[src/rtl/port_a_mode1_handshake_if.sv]
// Port A handshake bus: CPU-side strobes and data, control word, and the Port A pin group.
// The master drives the inputs and the slave is the handshake engine.
interface port_a_mode1_handshake_if #(
  parameter int unsigned DATA_W = 8
);
  logic [DATA_W-1:0] CONTROL_WORD;
  logic              CW_WR;
  logic              BSR_WR;
  logic              RD_A;
  logic              WR_A;
  logic [DATA_W-1:0] DATA_IN;
  logic [DATA_W-1:0] DATA_OUT;
  logic [DATA_W-1:0] PA_IN;
  logic [DATA_W-1:0] PA_OUT;
  logic              PA_OE;
  logic              STB_N;
  logic              ACK_N;
  logic              IBF;
  logic              OBF_N;
  logic              INTR;
  logic              INTE;

  modport master (
    output CONTROL_WORD, CW_WR, BSR_WR, RD_A, WR_A, DATA_IN, PA_IN, STB_N, ACK_N,
    input  DATA_OUT, PA_OUT, PA_OE, IBF, OBF_N, INTR, INTE
  );

  modport slave (
    input  CONTROL_WORD, CW_WR, BSR_WR, RD_A, WR_A, DATA_IN, PA_IN, STB_N, ACK_N,
    output DATA_OUT, PA_OUT, PA_OE, IBF, OBF_N, INTR, INTE
  );
endinterface

[src/rtl/port_a_mode1_handshake.sv]
// PPI Port A strobed-handshake engine (Mode 0 / Mode 1 input and output).
// Optional feature macro PA_HS_SYNC_EN: when defined, STB_N/ACK_N (and PA_IN)
// pass a 2-flop synchronizer before edge detection (3-cycle pin latency);
// otherwise pins must be synchronous to CLK (1-cycle pin latency).
module port_a_mode1_handshake #(
  parameter int unsigned DATA_W = 8
) (
  input logic                     CLK,
  input logic                     RESET_N,
  port_a_mode1_handshake_if.slave bus
);

  typedef enum logic [1:0] {
    IN_EMPTY  = 2'd0,
    IN_STROBE = 2'd1,
    IN_FULL   = 2'd2
  } in_state_e;

  typedef enum logic [1:0] {
    OUT_EMPTY = 2'd0,
    OUT_FULL  = 2'd1,
    OUT_ACK   = 2'd2
  } out_state_e;

  localparam int unsigned SEL_W = 3;

  in_state_e         in_state_q,  in_state_d;
  out_state_e        out_state_q, out_state_d;

  logic [DATA_W-1:0] data_out_q, data_out_d;
  logic [DATA_W-1:0] pa_out_q,   pa_out_d;
  logic [DATA_W-1:0] latch_q,    latch_d;
  logic              pa_oe_q,    pa_oe_d;
  logic              ibf_q,      ibf_d;
  logic              obf_n_q,    obf_n_d;
  logic              intr_q,     intr_d;
  logic              inte_q,     inte_d;

  logic              stb_s_c, ack_s_c;
  logic [DATA_W-1:0] pa_s_c;
  logic              stb_prev_q, ack_prev_q;
  logic              stb_fall_c, stb_rise_c, ack_fall_c, ack_rise_c;

  logic              mode1_c, dir_in_c, in_act_c, out_act_c;
  logic [SEL_W-1:0]  bsr_sel_c;
  logic              inte_hit_c;
  logic              unused_c;

`ifdef PA_HS_SYNC_EN
  logic [1:0]        stb_sync_q, ack_sync_q;
  logic [DATA_W-1:0] pa_s1_q, pa_s2_q;

  // Two-flop synchronizers; PA_IN follows the same path so data stays aligned with STB_N
  always_ff @(posedge CLK or negedge RESET_N) begin
    if (!RESET_N) begin
      stb_sync_q <= 2'b11;
      ack_sync_q <= 2'b11;
      pa_s1_q    <= '0;
      pa_s2_q    <= '0;
    end else begin
      stb_sync_q <= {stb_sync_q[0], bus.STB_N};
      ack_sync_q <= {ack_sync_q[0], bus.ACK_N};
      pa_s1_q    <= bus.PA_IN;
      pa_s2_q    <= pa_s1_q;
    end
  end

  assign stb_s_c = stb_sync_q[1];
  assign ack_s_c = ack_sync_q[1];
  assign pa_s_c  = pa_s2_q;
`else
  assign stb_s_c = bus.STB_N;
  assign ack_s_c = bus.ACK_N;
  assign pa_s_c  = bus.PA_IN;
`endif

  // Edge-detect flops on the sampled pin levels (idle high)
  always_ff @(posedge CLK or negedge RESET_N) begin
    if (!RESET_N) begin
      stb_prev_q <= 1'b1;
      ack_prev_q <= 1'b1;
    end else begin
      stb_prev_q <= stb_s_c;
      ack_prev_q <= ack_s_c;
    end
  end

  assign stb_fall_c = stb_prev_q  & ~stb_s_c;
  assign stb_rise_c = ~stb_prev_q &  stb_s_c;
  assign ack_fall_c = ack_prev_q  & ~ack_s_c;
  assign ack_rise_c = ~ack_prev_q &  ack_s_c;

  // Control word decode; Mode 2 encodings fall through to Mode 0
  assign mode1_c   = bus.CONTROL_WORD[7] & (bus.CONTROL_WORD[6:5] == 2'b01);
  assign dir_in_c  = bus.CONTROL_WORD[4];
  assign in_act_c  = mode1_c &  dir_in_c;
  assign out_act_c = mode1_c & ~dir_in_c;

  // Port A INTE lives on PC4 in input mode and PC6 in output mode
  assign bsr_sel_c  = bus.DATA_IN[3:1];
  assign inte_hit_c = bus.BSR_WR & ~bus.DATA_IN[7] &
                      ((in_act_c  & (bsr_sel_c == SEL_W'(4))) |
                       (out_act_c & (bsr_sel_c == SEL_W'(6))));

  assign unused_c = ^bus.CONTROL_WORD[3:0];

  // FSM state registers
  always_ff @(posedge CLK or negedge RESET_N) begin
    if (!RESET_N) begin
      in_state_q  <= IN_EMPTY;
      out_state_q <= OUT_EMPTY;
    end else begin
      in_state_q  <= in_state_d;
      out_state_q <= out_state_d;
    end
  end

  // Next-state logic; pin edges are applied before CPU strobes
  always_comb begin
    in_state_d  = in_state_q;
    out_state_d = out_state_q;

    if (bus.CW_WR || !in_act_c) begin
      in_state_d = IN_EMPTY;
    end else begin
      case (in_state_q)
        IN_EMPTY, IN_FULL: begin
          if (stb_fall_c)      in_state_d = IN_STROBE;
          else if (bus.RD_A)   in_state_d = IN_EMPTY;
        end
        IN_STROBE: begin
          if (stb_rise_c)      in_state_d = IN_FULL;
          else if (bus.RD_A)   in_state_d = IN_EMPTY;
        end
        default:               in_state_d = IN_EMPTY;
      endcase
    end

    if (bus.CW_WR || !out_act_c) begin
      out_state_d = OUT_EMPTY;
    end else begin
      case (out_state_q)
        OUT_EMPTY: ;
        OUT_FULL:  if (ack_fall_c) out_state_d = OUT_ACK;
        OUT_ACK:   if (ack_rise_c) out_state_d = OUT_EMPTY;
        default:   out_state_d = OUT_EMPTY;
      endcase
      if (bus.WR_A) out_state_d = OUT_FULL;
    end
  end

  // Output next values: CW_WR > BSR > pin edge > CPU strobe
  always_comb begin
    data_out_d = data_out_q;
    pa_out_d   = pa_out_q;
    latch_d    = latch_q;
    pa_oe_d    = ~dir_in_c;
    ibf_d      = ibf_q;
    obf_n_d    = obf_n_q;
    intr_d     = intr_q;
    inte_d     = inte_q;

    if (!mode1_c) begin
      data_out_d = bus.PA_IN;
      if (bus.WR_A) pa_out_d = bus.DATA_IN;
      ibf_d   = 1'b0;
      obf_n_d = 1'b1;
      intr_d  = 1'b0;
    end

    if (bus.CW_WR) begin
      ibf_d    = 1'b0;
      obf_n_d  = 1'b1;
      intr_d   = 1'b0;
      inte_d   = 1'b0;
      pa_out_d = '0;
    end else begin
      if (inte_hit_c) inte_d = bus.DATA_IN[0];

      if (in_act_c) begin
        if ((in_state_q == IN_STROBE) && stb_rise_c) intr_d = inte_d;
        else if (bus.RD_A)                           intr_d = 1'b0;
        if (bus.RD_A) data_out_d = latch_q;
        // IBF drops one cycle after the read has emptied the FSM
        if (stb_fall_c && (in_state_q != IN_STROBE)) begin
          latch_d = pa_s_c;
          ibf_d   = 1'b1;
        end else if (in_state_q == IN_EMPTY) begin
          ibf_d   = 1'b0;
        end
      end

      if (out_act_c) begin
        if ((out_state_q == OUT_FULL) && ack_fall_c) obf_n_d = 1'b1;
        if ((out_state_q == OUT_ACK)  && ack_rise_c) intr_d  = inte_d;
        if (bus.WR_A) begin
          pa_out_d = bus.DATA_IN;
          obf_n_d  = 1'b0;
          intr_d   = 1'b0;
        end
      end

      if (!inte_d) intr_d = 1'b0;
    end
  end

  // Output and data registers
  always_ff @(posedge CLK or negedge RESET_N) begin
    if (!RESET_N) begin
      data_out_q <= '0;
      pa_out_q   <= '0;
      latch_q    <= '0;
      pa_oe_q    <= 1'b0;
      ibf_q      <= 1'b0;
      obf_n_q    <= 1'b1;
      intr_q     <= 1'b0;
      inte_q     <= 1'b0;
    end else begin
      data_out_q <= data_out_d;
      pa_out_q   <= pa_out_d;
      latch_q    <= latch_d;
      pa_oe_q    <= pa_oe_d;
      ibf_q      <= ibf_d;
      obf_n_q    <= obf_n_d;
      intr_q     <= intr_d;
      inte_q     <= inte_d;
    end
  end

  assign bus.DATA_OUT = data_out_q;
  assign bus.PA_OUT   = pa_out_q;
  assign bus.PA_OE    = pa_oe_q;
  assign bus.IBF      = ibf_q;
  assign bus.OBF_N    = obf_n_q;
  assign bus.INTR     = intr_q;
  assign bus.INTE     = inte_q;

endmodule

[src/flat_wrapper.sv]
// flat-port wrapper written by rule: the top's interface ports become plain ports
module port_a_mode1_handshake_flat 
#(
  parameter int unsigned DATA_W = 8
)
  (CLK, RESET_N, bus_CONTROL_WORD, bus_CW_WR, bus_BSR_WR, bus_RD_A, bus_WR_A, bus_DATA_IN, bus_PA_IN, bus_STB_N, bus_ACK_N, bus_DATA_OUT, bus_PA_OUT, bus_PA_OE, bus_IBF, bus_OBF_N, bus_INTR, bus_INTE);
  port_a_mode1_handshake_if #(.DATA_W(DATA_W)) bus_i ();
  input logic CLK;
  input logic RESET_N;
  input wire logic [$bits(bus_i.CONTROL_WORD)-1:0] bus_CONTROL_WORD;
  input wire logic [$bits(bus_i.CW_WR)-1:0] bus_CW_WR;
  input wire logic [$bits(bus_i.BSR_WR)-1:0] bus_BSR_WR;
  input wire logic [$bits(bus_i.RD_A)-1:0] bus_RD_A;
  input wire logic [$bits(bus_i.WR_A)-1:0] bus_WR_A;
  input wire logic [$bits(bus_i.DATA_IN)-1:0] bus_DATA_IN;
  input wire logic [$bits(bus_i.PA_IN)-1:0] bus_PA_IN;
  input wire logic [$bits(bus_i.STB_N)-1:0] bus_STB_N;
  input wire logic [$bits(bus_i.ACK_N)-1:0] bus_ACK_N;
  output wire logic [$bits(bus_i.DATA_OUT)-1:0] bus_DATA_OUT;
  output wire logic [$bits(bus_i.PA_OUT)-1:0] bus_PA_OUT;
  output wire logic [$bits(bus_i.PA_OE)-1:0] bus_PA_OE;
  output wire logic [$bits(bus_i.IBF)-1:0] bus_IBF;
  output wire logic [$bits(bus_i.OBF_N)-1:0] bus_OBF_N;
  output wire logic [$bits(bus_i.INTR)-1:0] bus_INTR;
  output wire logic [$bits(bus_i.INTE)-1:0] bus_INTE;
  assign bus_i.CONTROL_WORD = bus_CONTROL_WORD;
  assign bus_i.CW_WR = bus_CW_WR;
  assign bus_i.BSR_WR = bus_BSR_WR;
  assign bus_i.RD_A = bus_RD_A;
  assign bus_i.WR_A = bus_WR_A;
  assign bus_i.DATA_IN = bus_DATA_IN;
  assign bus_i.PA_IN = bus_PA_IN;
  assign bus_i.STB_N = bus_STB_N;
  assign bus_i.ACK_N = bus_ACK_N;
  assign bus_DATA_OUT = bus_i.DATA_OUT;
  assign bus_PA_OUT = bus_i.PA_OUT;
  assign bus_PA_OE = bus_i.PA_OE;
  assign bus_IBF = bus_i.IBF;
  assign bus_OBF_N = bus_i.OBF_N;
  assign bus_INTR = bus_i.INTR;
  assign bus_INTE = bus_i.INTE;
  port_a_mode1_handshake #(.DATA_W(DATA_W)) u_core (.CLK(CLK), .RESET_N(RESET_N), .bus(bus_i));
endmodule
[config.mk]
export PLATFORM = ihp-sg13g2
export DESIGN_NAME = port_a_mode1_handshake_flat
export DESIGN_NICKNAME = d
export VERILOG_FILES = /design/src/rtl/port_a_mode1_handshake_if.sv /design/src/rtl/port_a_mode1_handshake.sv /design/src/flat_wrapper.sv
export SDC_FILE = /design/constraint.sdc
export NUM_CORES = 1
export LEC_CHECK = 0
export BUFFER_PORTS_ARGS = -buffer_cell sg13g2_buf_2
export CAP_MARGIN = 5
export CORE_UTILIZATION = 55
export DETAILED_ROUTE_END_ITERATION = 6
export PLACE_DENSITY_LB_ADDON = 0.05
export SYNTH_ARGS = -nofsm -noshare
export SYNTH_HDL_FRONTEND = slang
export SYNTH_SLANG_ARGS = --single-unit
[constraint.sdc]
create_clock -name CLK -period 2.15 [get_ports CLK]
set_input_delay 0.43 -clock CLK [delete_from_list [all_inputs] [get_ports CLK]]
set_output_delay 0.43 -clock CLK [all_outputs]
set_load 0.05 [all_outputs]
### Word-level counts from Yosys, hierarchy flattened

Index checks and enable logic that the tools add are counted.
Widths: inputs -> output; s select.

* bits in registers: 35
* logic and storage cells: 96
* output and inout bits: 21

* bitwise gates (word level): 19
* mux-type cells: 41
* reduce and logical (&&, ||, !) cells: 13
* eq/ne operators: 11

Operators by type and width (count)
* $mux 8: 9
* $mux 1: 22
* $mux 2: 8
* $and 1x1->1: 11
* $ne 4x2->1 const B: 2
* $not 1->1: 7
* $eq 2x1->1 const B: 3
* $eq 3x3->1 const B: 2
* $pmux 2 s3: 1
* $reduce_and 3->1: 2
* $eq 2x2->1 const B: 2
* $logic_and 1x1->1: 4
* $logic_not 2->1: 2
* $pmux 2 s2: 1
* $ne 3x2->1 const B: 1
* $logic_not 1->1: 2
* $logic_or 1x1->1: 2
* $ne 2x1->1 const B: 1
* $reduce_or 2->1: 1
* $or 1x1->1: 1

### Longest topological paths before layout

Gate-level depths: netlist of run 1.

* depth in word-level cells: 15
* gate-level depth with buffers: 5
* mapped depth without buffers: 4

### Worst setup path before layout of run 1

Ideal clock, no wire load.

* kind: input to register
* start point: input port bus_CONTROL_WORD[6]
* end point: register u_core.latch_q[0]
* library setup time: 122 ps
* data required time: 2028 ps
* buffers on the path: 0
* stages on the path: 4
* arrival: 1324 ps
* path slack: 704 ps
* path through: nand3b_1 > nand2b_1 > nor4_2 > mux2_1

* word-level cells in the longest chain between the ends: 4

RTL lines
* from (decl): line flat_wrapper.sv:10 `input wire logic [$bits(bus_i.CONTROL_WORD)-1:0] bus_CONTROL_WORD;`
* $eq 2x1->1: line port_a_mode1_handshake.sv:94 `assign mode1_c = bus.CONTROL_WORD[7] & (bus.CONTROL_WORD[6:5] == 2'b01);`
* $and 1x1->1: line port_a_mode1_handshake.sv:94
* $and 1x1->1: line port_a_mode1_handshake.sv:96 `assign in_act_c = mode1_c & dir_in_c;`
* $reduce_and 3->1 (no source line)
* to (signal assigned): line port_a_mode1_handshake.sv:221 `latch_q <= latch_d;`
* to (decl): line port_a_mode1_handshake.sv:32 `logic [DATA_W-1:0] latch_q, latch_d;`

No other way between the ends.
A chain may end at the register's enable or synchronous reset.

### Final worst setup path of run 1

* start point: input port bus_CONTROL_WORD[6]
* end point: register u_core.pa_out_q[2], in the netlist u_core.bus.PA_OUT[2]

* word-level cells in the longest chain between the ends: 6
* elaborated cells on any way between the ends: 7
* classes of those cells: 1 x eq/ne; 4 x mux; 2 x bitwise

RTL lines
* $eq 2x1->1 *: line port_a_mode1_handshake.sv:94
* $and 1x1->1 *: line port_a_mode1_handshake.sv:94
* $mux 8: line port_a_mode1_handshake.sv:163 `if (!mode1_c) begin`
* $mux 8: line port_a_mode1_handshake.sv:196 `if (bus.WR_A) begin`
* $mux 8 *: line port_a_mode1_handshake.sv:193 `if (out_act_c) begin`
* $mux 8 *: line port_a_mode1_handshake.sv:171 `if (bus.CW_WR) begin`
* net u_core.pa_out_d[2]: line port_a_mode1_handshake.sv:31 `logic [DATA_W-1:0] pa_out_q, pa_out_d;`
* to (signal assigned): line port_a_mode1_handshake.sv:220 `pa_out_q <= pa_out_d;`
* to (decl): line port_a_mode1_handshake.sv:31

Mark *: on every way through the listed nets, which the timed path passes. The rest lies on a longest branch.

==> summary.md, run 1 <==
## Clock network
* sg13g2_buf_4 — clock root buffer master
* 9 — total CTS buffers
* 0 — cells resized by post-CTS repair
* 3 — maximum level of the CTS H-tree
* built — TritonCTS clock tree
* 0 — setup repair bufs after CTS
* 0.22 ns — later-pin clock latency in the skew report
* 0.04 ns — clock transition time at the flip-flop clock pins of the worst setup and hold paths
* 0 — hold buffers post-CTS
* 2 — Max clock buf depth
* 35 — clk sinks

## Global routing
* 0 — total congestion overflow after global routing
* 8520 um — first-pass GRT wire length
* 0 — initial antenna violation count
* 9 — largest net degree at the start of global routing
* 7.08% — Total GRT Usage
* 1,348 — vias in the first global route

## Timing
* 0.289 ns — hold_ws
* false — unrepaired setup endpoints after global routing
* 0 — number of failing setup endpoints in the final timing report
* 0.746 GHz — max frequency
* 82.8% — headroom to the max-slew limit
* 0.432 ns — measured slew at the worst slew-check pin
* 0 — number of pins exceeding their max-slew limit in the final report
* 62.3% — final worst-path cycle share
* 0 — Hold Fails Final Rpt
* 0 ns — setup TNS
* 0 — max-fanout violation count
* 1.34 ns — time the worst path needs with I/O delays and setup
* 0.00409 ns — worst-case clock skew

## Floorplan
* 4870 sq um — Floorplan Core Area
* 18 — Rows
* 107 um — die span in y
* 107 um — overall die width
* 53 — I/O pin total
* 0 — number of tap cells added at floorplan
* 58.7% — initial standard-cell utilization of the core
* 11,500 sq um — area enclosed by the die boundary

## Route
* 147 um — routed wire length on Metal4
* 2400 um — total Metal3 wirelength after detailed routing
* 0 — count of nets left with antenna violations after detail routing
* 0 — final routed DRC violation total
* 5.82 — drt via density
* 25.0 um — average routed wire per standard cell
* 2850 um — total routed wire length on the Metal2 layer
* 5400 um — WL final
* 4 — detailed-routing iteration count for the pre-antenna-repair pass
* 1,258 — via count
* 60 — iteration-0 DRC count of the detailed router

## Yosys
* 2860 sq um — Synth Cell Area
* 1 — yosys warns
* 19 — count of distinct cell types in the synthesized netlist
* 35 — flip-flop and latch count after synthesis
* 147 — post-synthesis instance total
* 19.4 sq um — per-instance average area after synthesis
* 60.0% — share of the yosys chip area belonging to registers
* 179 — nets in the synthesized netlist

## Critical path
* input port — crit path launch type
* 8 — CP max FO
* 1.09 ns — slack of the worst reg-to-reg path
* u_core.latch_q[1] — Reg-to-Reg End
* u_core.bus.PA_OUT[2] — capture point of the worst path
* input port to flip-flop — Worst Setup Path Type
* bus_CONTROL_WORD[6] — launching instance or port of the critical path
* 1.45 ns — worst path arrival time
* u_core.in_state_q[0] — Critical R2R Launch
* flip-flop — kind of end point of the critical path
* 4 — depth of the worst register-to-register path
* 2.26 ns — CP Data Required Time

## Placement
* 4100 um — detailed placement HPWL
* 0.508 — RePlAce Congestion
* 48 — count of port buffers added during placement

## Status
* complete, no violations — outcome

## Cells and area
* 27.3% — share of layout cells above drive strength 1
* 22.6% — area overhead of the layout relative to synthesis
* sg13g2_buf_2 (48), sg13g2_dfrbpq_1 (35), sg13g2_nand2_1 (19) — most frequent cells in the layout
* 1070 sq um — area of the multi-input gates
* 0 — # diodes
* 245 — net count reported at finish
* 1710 sq um — area taken by flip-flops and latches
* sg13g2_buf_2 — most common cell after layout, fill and taps aside
* 221 — count of filler cells inserted in the layout

## Worst hold path
* flip-flop to flip-flop — path type of the worst min-delay path
* u_core.bus.DATA_OUT[3] — hold path start

## Pwr
* 106 nW — leakage power total
* 397 nW/um^2 — pwr/cell area
* 2.89 mV — worst IR drop on VDD

## Flow run
* 0 — max capacitance violation total

power breakdown:
group | internal [mW] | total (mW) | switching, mW
clock | 0.160 | 0.317 | 0.157
sequential | 0.925 | 0.939 | 0.0138
combinational | 0.0570 | 0.135 | 0.0781
total | 1.14 | 1.39 | 0.249
cell type report:
| class | count | area share, % |
|---|---|---|
| clock buffer | 9 | 3.73 |
| clock inverter | 5 | 0.778 |
| inverter | 9 | 1.40 |
| multi-input combinational | 100 | 30.6 |
| sequential | 35 | 49.0 |
| timing repair buffer | 58 | 14.5 |
synthesized netlist by cell type:
library cell     instances  area share, %
sg13g2_buf_1             3           0.76
sg13g2_nand2_1          19            4.8
sg13g2_nor3_1            4            1.3
sg13g2_nor2_1            7            1.8
sg13g2_nand2b_1          7            2.2
sg13g2_a22oi_1          11            4.2
sg13g2_nand3_1           1           0.32
sg13g2_o21ai_1           6            1.9
sg13g2_xnor2_1           1           0.51
sg13g2_a21oi_1           5            1.6
sg13g2_nor2b_1          12            3.8
sg13g2_nor4_1            2           0.76
sg13g2_mux2_1           16             10
sg13g2_nor4_2            2            1.5
sg13g2_inv_1             9            1.7
sg13g2_dfrbpq_1         35             60
sg13g2_nand3b_1          2           0.89
sg13g2_or3_1             1           0.44
sg13g2_or2_1             4            1.3
per-stage QoR:
stage                     setup WS (ns)  std cells  utilization (%)  power, mW  instance area [sq um]
final                             0.810        216             71.9       1.39                   3500
after global routing              0.747        216             71.9       1.44                   3500
after CTS                         0.819        216             71.9       1.40                   3500
after detailed placement          0.580        202             68.7       1.08                   3340
after global placement            0.591        202             68.7       1.08                   3340
after floorplan                   0.704        147                -       1.03                   2860
state kept, by name, indices dropped and copies added, names as in the netlist:
name,cells
u_core.bus.OBF_N,1
u_core.ack_prev_q,1
u_core.bus.INTE,1
u_core.stb_prev_q,1
u_core.in_state_q,2
u_core.bus.PA_OUT,8
u_core.latch_q,8
u_core.bus.DATA_OUT,8
u_core.bus.PA_OE,1
u_core.out_state_q,2
u_core.bus.INTR,1
u_core.bus.IBF,1
critical path, stage by stage:
cell,delay (ns)
sg13g2_buf_2,0.06
sg13g2_nand3b_1,0.14
sg13g2_buf_1,0.16
sg13g2_o21ai_1,0.14
sg13g2_buf_1,0.23
sg13g2_mux2_1,0.21
sg13g2_nor2b_1,0.07
cell families after synthesis:
group	share of synthesized area (%)
muxes	10.2
DFF	60.0
and+or+nand+nor	19.1
AOI/OAI and AO/OA	7.67
buffers and inverters	2.48
xor gates and xnor gates	0.508
worst min-delay path by stage:
| stage | to | slack [ns] | cells after the start |
|---|---|---|---|
| after floorplan | u_core.bus.OBF_N | 0.29 | 2 |
| after global routing | u_core.bus.DATA_OUT[7] | 0.31 | 2 |
| after detailed placement | u_core.bus.DATA_OUT[7] | 0.28 | 2 |
| after global placement | u_core.bus.DATA_OUT[3] | 0.27 | 2 |
| final | u_core.bus.DATA_OUT[3] | 0.29 | 2 |
| after CTS | u_core.bus.DATA_OUT[7] | 0.29 | 2 |
metal layers:
| layer | vias to the layer above | global-route usage, % | share of wire [%] |
|---|---|---|---|
| Metal5 | - | 0 | 0 |
| Metal4 | 0 | 0.514 | 2.7 |
| Metal3 | 25 | 11.0 | 44 |
| Metal2 | 563 | 17.7 | 53 |
| Metal1 | 670 | - | - |
No activity file was read; power rests on OpenSTA's default activity.
==> run 2, diff against run 1 <==
--- a/config.mk
+++ b/config.mk
@@ -7,7 +7,7 @@
 export LEC_CHECK = 0
 export BUFFER_PORTS_ARGS = -buffer_cell sg13g2_buf_2
 export CAP_MARGIN = 5
-export CORE_UTILIZATION = 55
+export CORE_UTILIZATION = 51
 export DETAILED_ROUTE_END_ITERATION = 6
 export PLACE_DENSITY_LB_ADDON = 0.05
 export SYNTH_ARGS = -nofsm -noshare
==> constraint.sdc (replaced) <==
create_clock -name CLK -period 1.4 [get_ports CLK]
set_input_delay 0.28 -clock CLK [delete_from_list [all_inputs] [get_ports CLK]]
set_output_delay 0.28 -clock CLK [all_outputs]
set_load 0.05 [all_outputs]
==> summary.md, run 2 (synthesis gave the netlist of run 1 again) <==
## Critical path
* 4 — depth of the worst register-to-register path, unchanged
* buf_2 > nor2b_1 > nand2b_1 > nor4_2 > buf_4 > mux2_1 — list of cells traversed by the critical path
* sg13g2_buf_4 — critical-path cell with the highest stage delay
* 2 — Buffers & Inverters on Critical Path, -1
* input port — crit path launch type
* 6 — total number of cells along the worst setup path, -1
* simple AND/OR/NAND/NOR gates — CP delay by family, top
* 0.48 ns — slack of the worst reg-to-reg path, -0.61 ns
* 0.18 ns — delay of the slowest critical-path stage, -0.05 ns
* 1.50 ns — CP Data Required Time, -0.76 ns
* 1.15 ns — worst path arrival time, -0.30 ns
* flip-flop — kind of end point of the critical path
* input port to flip-flop — Worst Setup Path Type
* 8 — CP max FO, unchanged

## Cells and area
* sg13g2_buf_2 (48), sg13g2_dfrbpq_1 (35), sg13g2_nand2_1 (19) — most frequent cells in the layout
* 27.9% — share of layout cells above drive strength 1, +0.54 points
* 3540 sq um — final instance area, +1.0%
* 248 — net count reported at finish, +1.2%
* 1070 sq um — area of the multi-input gates, unchanged
* 66.2% — final core utilization, -5.7 points
* sg13g2_buf_2 — most common cell after layout, fill and taps aside
* 272 — count of filler cells inserted in the layout, +23%
* 0 — # diodes, unchanged
* 219 — final standard cell count with taps included and fillers excluded, +1.4%
* 23.8% — area overhead of the layout relative to synthesis
* 1710 sq um — area taken by flip-flops and latches, unchanged

## Worst hold path
* 2 — WHS Path Cells, unchanged
* input port to flip-flop — path type of the worst min-delay path

## Clock network
* 0.22 ns — later-pin clock latency in the skew report, about the same
* 9 — total CTS buffers, unchanged
* 3 — maximum level of the CTS H-tree, unchanged
* 0 — setup repair bufs after CTS, unchanged
* sg13g2_buf_4 — clock root buffer master
* 0.04 ns — clock transition time at the flip-flop clock pins of the worst setup and hold paths, about the same
* 0 — hold buffers post-CTS, unchanged
* 35 — clk sinks, unchanged
* 2 — Max clock buf depth, unchanged
* 0 — cells resized by post-CTS repair, unchanged
* built — TritonCTS clock tree

## Timing
* 0.00492 ns — worst-case clock skew, +0.000836 ns
* 90.6% — headroom to the max-slew limit, +7.9 points
* 1.04 ns — time the worst path needs with I/O delays and setup
* 0.959 GHz — max frequency
* 0.358 ns — smallest setup slack after layout, -0.452 ns
* false — unrepaired setup endpoints after global routing
* 74.4% — final worst-path cycle share
* 0 ns — setup TNS, unchanged
* 0 — Hold Fails Final Rpt, unchanged
* 0 — max-fanout violation count, unchanged
* 0.194 ns — hold_ws, -0.0952 ns
* 0.235 ns — measured slew at the worst slew-check pin, -0.197 ns
* 0 — number of pins exceeding their max-slew limit in the final report, unchanged
* 0 — number of failing setup endpoints in the final timing report, unchanged

## Route
* 44 — iteration-0 DRC count of the detailed router, -27%
* 5.63 — drt via density, -3.3%
* 0 — final routed DRC violation total, unchanged
* 1,234 — via count, -1.9%
* 5390 um — WL final, -0.20%
* 4 — detailed-routing iteration count for the pre-antenna-repair pass, unchanged
* 24.6 um — average routed wire per standard cell, -1.6%
* 0 — count of nets left with antenna violations after detail routing, unchanged

## Pwr
* 603 nW/um^2 — pwr/cell area, +52%
* 6.52 mV — worst IR drop on VDD, +130%
* 67.6% — Seq pwr share, about the same
* 17.7% — switching fraction of total power, -0.19 points
* 132 nW — leakage power total, +25%
* 22.6% — relative contribution of the clock network to total power, -0.2 points
* 9.8% — share of total power in combinational logic, about the same
* 0.378 mW — Switching Power, +52%
* 1.76 mW — internal power of the cells, +54%
* 2.13 mW — total design power, +53%

## Global routing
* 1,366 — vias in the first global route, +1.3%
* 8630 um — first-pass GRT wire length, +1.3%
* 6.65% — Total GRT Usage, -0.42 points
* 0 — initial antenna violation count, unchanged
* 9 — largest net degree at the start of global routing, unchanged
* 0 — total congestion overflow after global routing, unchanged

## Floorplan
* 53.4% — initial standard-cell utilization of the core, -5.2 points
* 53 — I/O pin total, unchanged
* 19 — Rows, +1
* 110 um — overall die width, +2.6%
* 110 um — die span in y, +2.6%
* 0 — number of tap cells added at floorplan, unchanged
* 5340 sq um — Floorplan Core Area, +9.8%
* 12,100 sq um — area enclosed by the die boundary, +5.2%

## Placement
* 48 — count of port buffers added during placement, unchanged
* 0.498 — RePlAce Congestion, -1.8%
* 4250 um — detailed placement HPWL, +3.7%
* 0.120 ns — Post-Place Worst Slack, -0.460 ns
* 205 — Placed Cells incl. Taps, +1.5%
* 3380 sq um — Area after DPL, +1.1%

## Status
* complete, no violations — outcome

## Flow run
* 0 — max capacitance violation total, unchanged

## run 2: cell types whose count changed in the layout (fill, tap and decap cells not counted), sizes merged
cell,delta
buf,+3
## run 2: area by class of cell
class | count | share of cell area (%)
timing repair buffer | 61 | 15.4
multi-input combinational | 100 | 30.3
sequential | 35 | 48.5
clock inverter | 5 | 0.770
clock buffer | 9 | 3.69
inverter | 9 | 1.39
## run 2: power groups by stage
stage | logic [mW] | clock network [mW] | registers (mW)
after floorplan | 0.0709 | 0 | 1.50
after global placement | 0.207 | 0 | 1.45
after detailed placement | 0.212 | 0 | 1.46
after CTS | 0.213 | 0.490 | 1.44
after global routing | 0.227 | 0.535 | 1.45
final | 0.210 | 0.481 | 1.44
## run 2: per-layer routing
metal	GRT usage (%)	wire (um)	up-vias
Metal5	0	0	-
Metal4	0	63	0
Metal3	10.1	2280	13
Metal2	17.4	3040	546
Metal1	-	-	675
## run 2: final timing paths
check                                       start                endpoint
setup / recovery              bus_CONTROL_WORD[4]       u_core.latch_q[7]
hold / removal                          bus_ACK_N       u_core.ack_prev_q
setup reg to reg             u_core.in_state_q[0]       u_core.latch_q[7]
hold reg to reg            u_core.bus.DATA_OUT[7]  u_core.bus.DATA_OUT[7]
max in group asynchronous                 RESET_N       u_core.ack_prev_q
min in group asynchronous                 RESET_N    u_core.bus.PA_OUT[1]
==> run 3, diff against run 2 <==
--- a/config.mk
+++ b/config.mk
@@ -5,9 +5,10 @@
 export SDC_FILE = /design/constraint.sdc
 export NUM_CORES = 1
 export LEC_CHECK = 0
+export ABC_AREA = 1
 export BUFFER_PORTS_ARGS = -buffer_cell sg13g2_buf_2
 export CAP_MARGIN = 5
-export CORE_UTILIZATION = 51
+export CORE_UTILIZATION = 46
 export DETAILED_ROUTE_END_ITERATION = 6
 export PLACE_DENSITY_LB_ADDON = 0.05
 export SYNTH_ARGS = -nofsm -noshare
==> constraint.sdc (replaced) <==
create_clock -name CLK -period 0.85 [get_ports CLK]
set_input_delay 0.17 -clock CLK [delete_from_list [all_inputs] [get_ports CLK]]
set_output_delay 0.17 -clock CLK [all_outputs]
set_load 0.05 [all_outputs]
==> summary.md, run 3 <==
## Yosys
* 200 — nets in the synthesized netlist, +12%
* 12.4% — simple-gate area share of the yosys netlist, -6.7 points
* sg13g2_inv_1 (37), sg13g2_dfrbpq_1 (35), sg13g2_o21ai_1 (20), sg13g2_a21oi_1 (15), sg13g2_nand2_1 (12) — most instantiated cells after synthesis
* 1 — yosys warns, unchanged
* 2870 sq um — Synth Cell Area, +0.44%
* sg13g2_dfrbpq_1 — post-synth top area cell
* 0% — XOR/XNOR Fraction of Synth Area, -0.51 points
* 168 — post-synthesis instance total, +14%
* sg13g2_dfrbpq_1 — most used flip-flop cell after synthesis
* 35 — flip-flop and latch count after synthesis, unchanged
* 20 — count of distinct cell types in the synthesized netlist, +1
* compound AO/OA/AOI/OAI gates — largest family of logic cells by synthesized area
* 14.6% — post-synthesis compound-gate area fraction, +6.9 points
* sg13g2_dfrbpq_1 (60%), sg13g2_inv_1 (7.0%), sg13g2_o21ai_1 (6.3%) — top cells by area, synth
* 5.06% — mux cell area share after synthesis, -5.1 points
* 59.8% — area share of the largest cell type after synthesis, -0.27 points
* 59.8% — share of the yosys chip area belonging to registers, -0.27 points
* 17.1 sq um — per-instance average area after synthesis, -12%
* sg13g2_inv_1 — most instantiated library cell after synthesis

## Timing
* 0 — number of failing setup endpoints in the final timing report, unchanged
* 0.151 ns — measured slew at the worst slew-check pin, -0.0836 ns
* 1.22 GHz — max frequency
* 0.0880 ns — hold_ws, -0.106 ns
* 0 — number of pins exceeding their max-slew limit in the final report, unchanged
* 0.822 ns — time the worst path needs with I/O delays and setup
* 0 — Hold Fails Final Rpt, unchanged
* 0.00551 ns — worst-case clock skew, +0.000593 ns
* 96.7% — final worst-path cycle share
* 0 — max-fanout violation count, unchanged
* true — unrepaired setup endpoints after global routing
* 94.0% — headroom to the max-slew limit, +3.3 points
* 0 ns — setup TNS, unchanged

## Clock network
* sg13g2_buf_4 — clock root buffer master
* 0.04 ns — clock transition time at the flip-flop clock pins of the worst setup and hold paths, about the same
* 9 — total CTS buffers, unchanged
* 35 — clk sinks, unchanged
* 3 — maximum level of the CTS H-tree, unchanged
* 2 — Max clock buf depth, unchanged
* built — TritonCTS clock tree
* 0.22 ns — later-pin clock latency in the skew report, about the same

## Critical path
* 0.94 ns — CP Data Required Time, -0.56 ns
* flip-flop — kind of end point of the critical path
* u_core.in_state_q[0] — Critical R2R Launch
* 3 — CP max FO, -5
* 0.91 ns — worst path arrival time, -0.24 ns
* input port to flip-flop — Worst Setup Path Type
* input port — crit path launch type
* bus_CONTROL_WORD[6] — launching instance or port of the critical path
* 0.05 ns — slack of the worst reg-to-reg path, -0.43 ns

## Placement
* 3570 sq um — Area after DPL, +5.8%
* 4470 um — detailed placement HPWL, +5.1%
* 48 — count of port buffers added during placement, unchanged
* 0.499 — RePlAce Congestion, +0.20%

## Global routing
* 6.41% — Total GRT Usage, -0.24 points
* 9 — largest net degree at the start of global routing, unchanged
* 0 — total congestion overflow after global routing, unchanged
* 0 — initial antenna violation count, unchanged
* 8980 um — first-pass GRT wire length, +4.0%
* 1,520 — vias in the first global route, +11%

## Cells and area
* 35.6% — area overhead of the layout relative to synthesis
* 287 — net count reported at finish, +16%
* sg13g2_buf_2 — most common cell after layout, fill and taps aside
* sg13g2_buf_2 (52), sg13g2_inv_1 (39), sg13g2_dfrbpq_1 (35) — most frequent cells in the layout
* 33.3% — share of layout cells above drive strength 1, +5.5 points
* 0 — # diodes, unchanged
* 3890 sq um — final instance area, +10%

## Route
* 5.55 — drt via density, -1.6%
* 74 — iteration-0 DRC count of the detailed router, +68%
* 0 — count of nets left with antenna violations after detail routing, unchanged
* 4 — detailed-routing iteration count for the pre-antenna-repair pass, unchanged
* 22.1 um — average routed wire per standard cell, -10%
* 0 — final routed DRC violation total, unchanged
* 1,431 — via count, +16%
* 5710 um — WL final, +6.0%

## Pwr
* 151 nW — leakage power total, +14%
* 18.3% — switching fraction of total power, +0.56 points
* 2.92 mW — internal power of the cells, +66%
* 11.1% — share of total power in combinational logic, +1.3 points
* 66.8% — Seq pwr share, -0.8 points
* 917 nW/um^2 — pwr/cell area, +52%
* 22.1% — relative contribution of the clock network to total power, -0.5 points
* 8.68 mV — worst IR drop on VDD, +33%
* 0.652 mW — Switching Power, +73%

## Floorplan
* 114 um — die span in y, +3.8%
* 13,000 sq um — area enclosed by the die boundary, +7.7%
* 20 — Rows, +1
* 48.5% — initial standard-cell utilization of the core, -4.9 points
* 53 — I/O pin total, unchanged
* 0 — number of tap cells added at floorplan, unchanged
* 5910 sq um — Floorplan Core Area, +11%
* 114 um — overall die width, +3.8%

## Worst hold path
* input port to flip-flop — path type of the worst min-delay path
* bus_ACK_N — hold path start

## Flow run
* 0 — max capacitance violation total, unchanged

## Status
* complete, no violations — outcome

[run 3: worst paths after layout]
kind                                     endpoint  depth (start not counted)
min                             u_core.ack_prev_q                          2
min reg2reg                  u_core.bus.PA_OUT[7]                          2
max in group asynchronous  u_core.bus.DATA_OUT[0]                          3
max                               u_core.bus.INTR                         12
max reg2reg                     u_core.latch_q[5]                          5
min in group asynchronous        u_core.bus.PA_OE                          1
[run 3: logic make-up after synthesis]
group / count (synthesis)
compound gates: 44
flops: 35
buf+inv: 40
mux: 8
simple gates: 41
[run 3: per-stage QoR]
stage	worst slack [ns]	total power, mW	std cells	util, %
6_report	0.0282	3.57	258	65.8
2_1_floorplan	-0.103	2.60	168	-
3_5_place_dp	-0.244	2.79	241	60.4
5_1_grt	-0.0361	3.70	258	65.8
3_3_place_gp	-0.223	2.77	241	60.4
4_1_cts	0.00194	3.58	256	63.7
[run 3: power groups by stage]
stage          Sequential [mW]  Clock (mW)  Combinational, mW
4_1_cts                   2.38       0.811              0.383
3_3_place_gp              2.40           0              0.370
6_report                  2.38       0.788              0.398
5_1_grt                   2.39       0.880              0.432
2_1_floorplan             2.49           0              0.106
3_5_place_dp              2.41           0              0.378
[run 3: critical path, cell delays in order]
cell,delay [ns]
sg13g2_buf_16,0.06
sg13g2_inv_8,0.02
sg13g2_nor2b_2,0.10
sg13g2_nand2_2,0.08
sg13g2_buf_8,0.09
sg13g2_nand2b_1,0.04
sg13g2_nand3_1,0.08
sg13g2_nand2_1,0.07
sg13g2_nand2_1,0.05
sg13g2_nand2_1,0.05
sg13g2_nand2_2,0.05
sg13g2_a21oi_2,0.06
[run 3: cell type report]
type | count | area [sq um]
multi-input combinational | 93 | 956
fill | 306 | 2020
timing repair buffer | 79 | 844
clock buffer | 9 | 131
clock inverter | 5 | 27.2
inverter | 37 | 218
sequential | 35 | 1710
[run 3: metal layers]
metal	vias to the layer above	wire length, um	part of all wire (%)	GRT usage [%]
Metal2	647	2950	52	16.0
Metal5	-	0	0	0
Metal1	761	-	-	-
Metal3	23	2620	46	10.3
Metal4	0	136	2.4	0
[run 3: repair_timing]
item,in CTS,in global routing
hold buffers,0,0
setup buffers,1,2
gates cloned,0,0
gates resized for setup,3,14
pin swaps,1,7
endpoints found under the setup margin,5,19
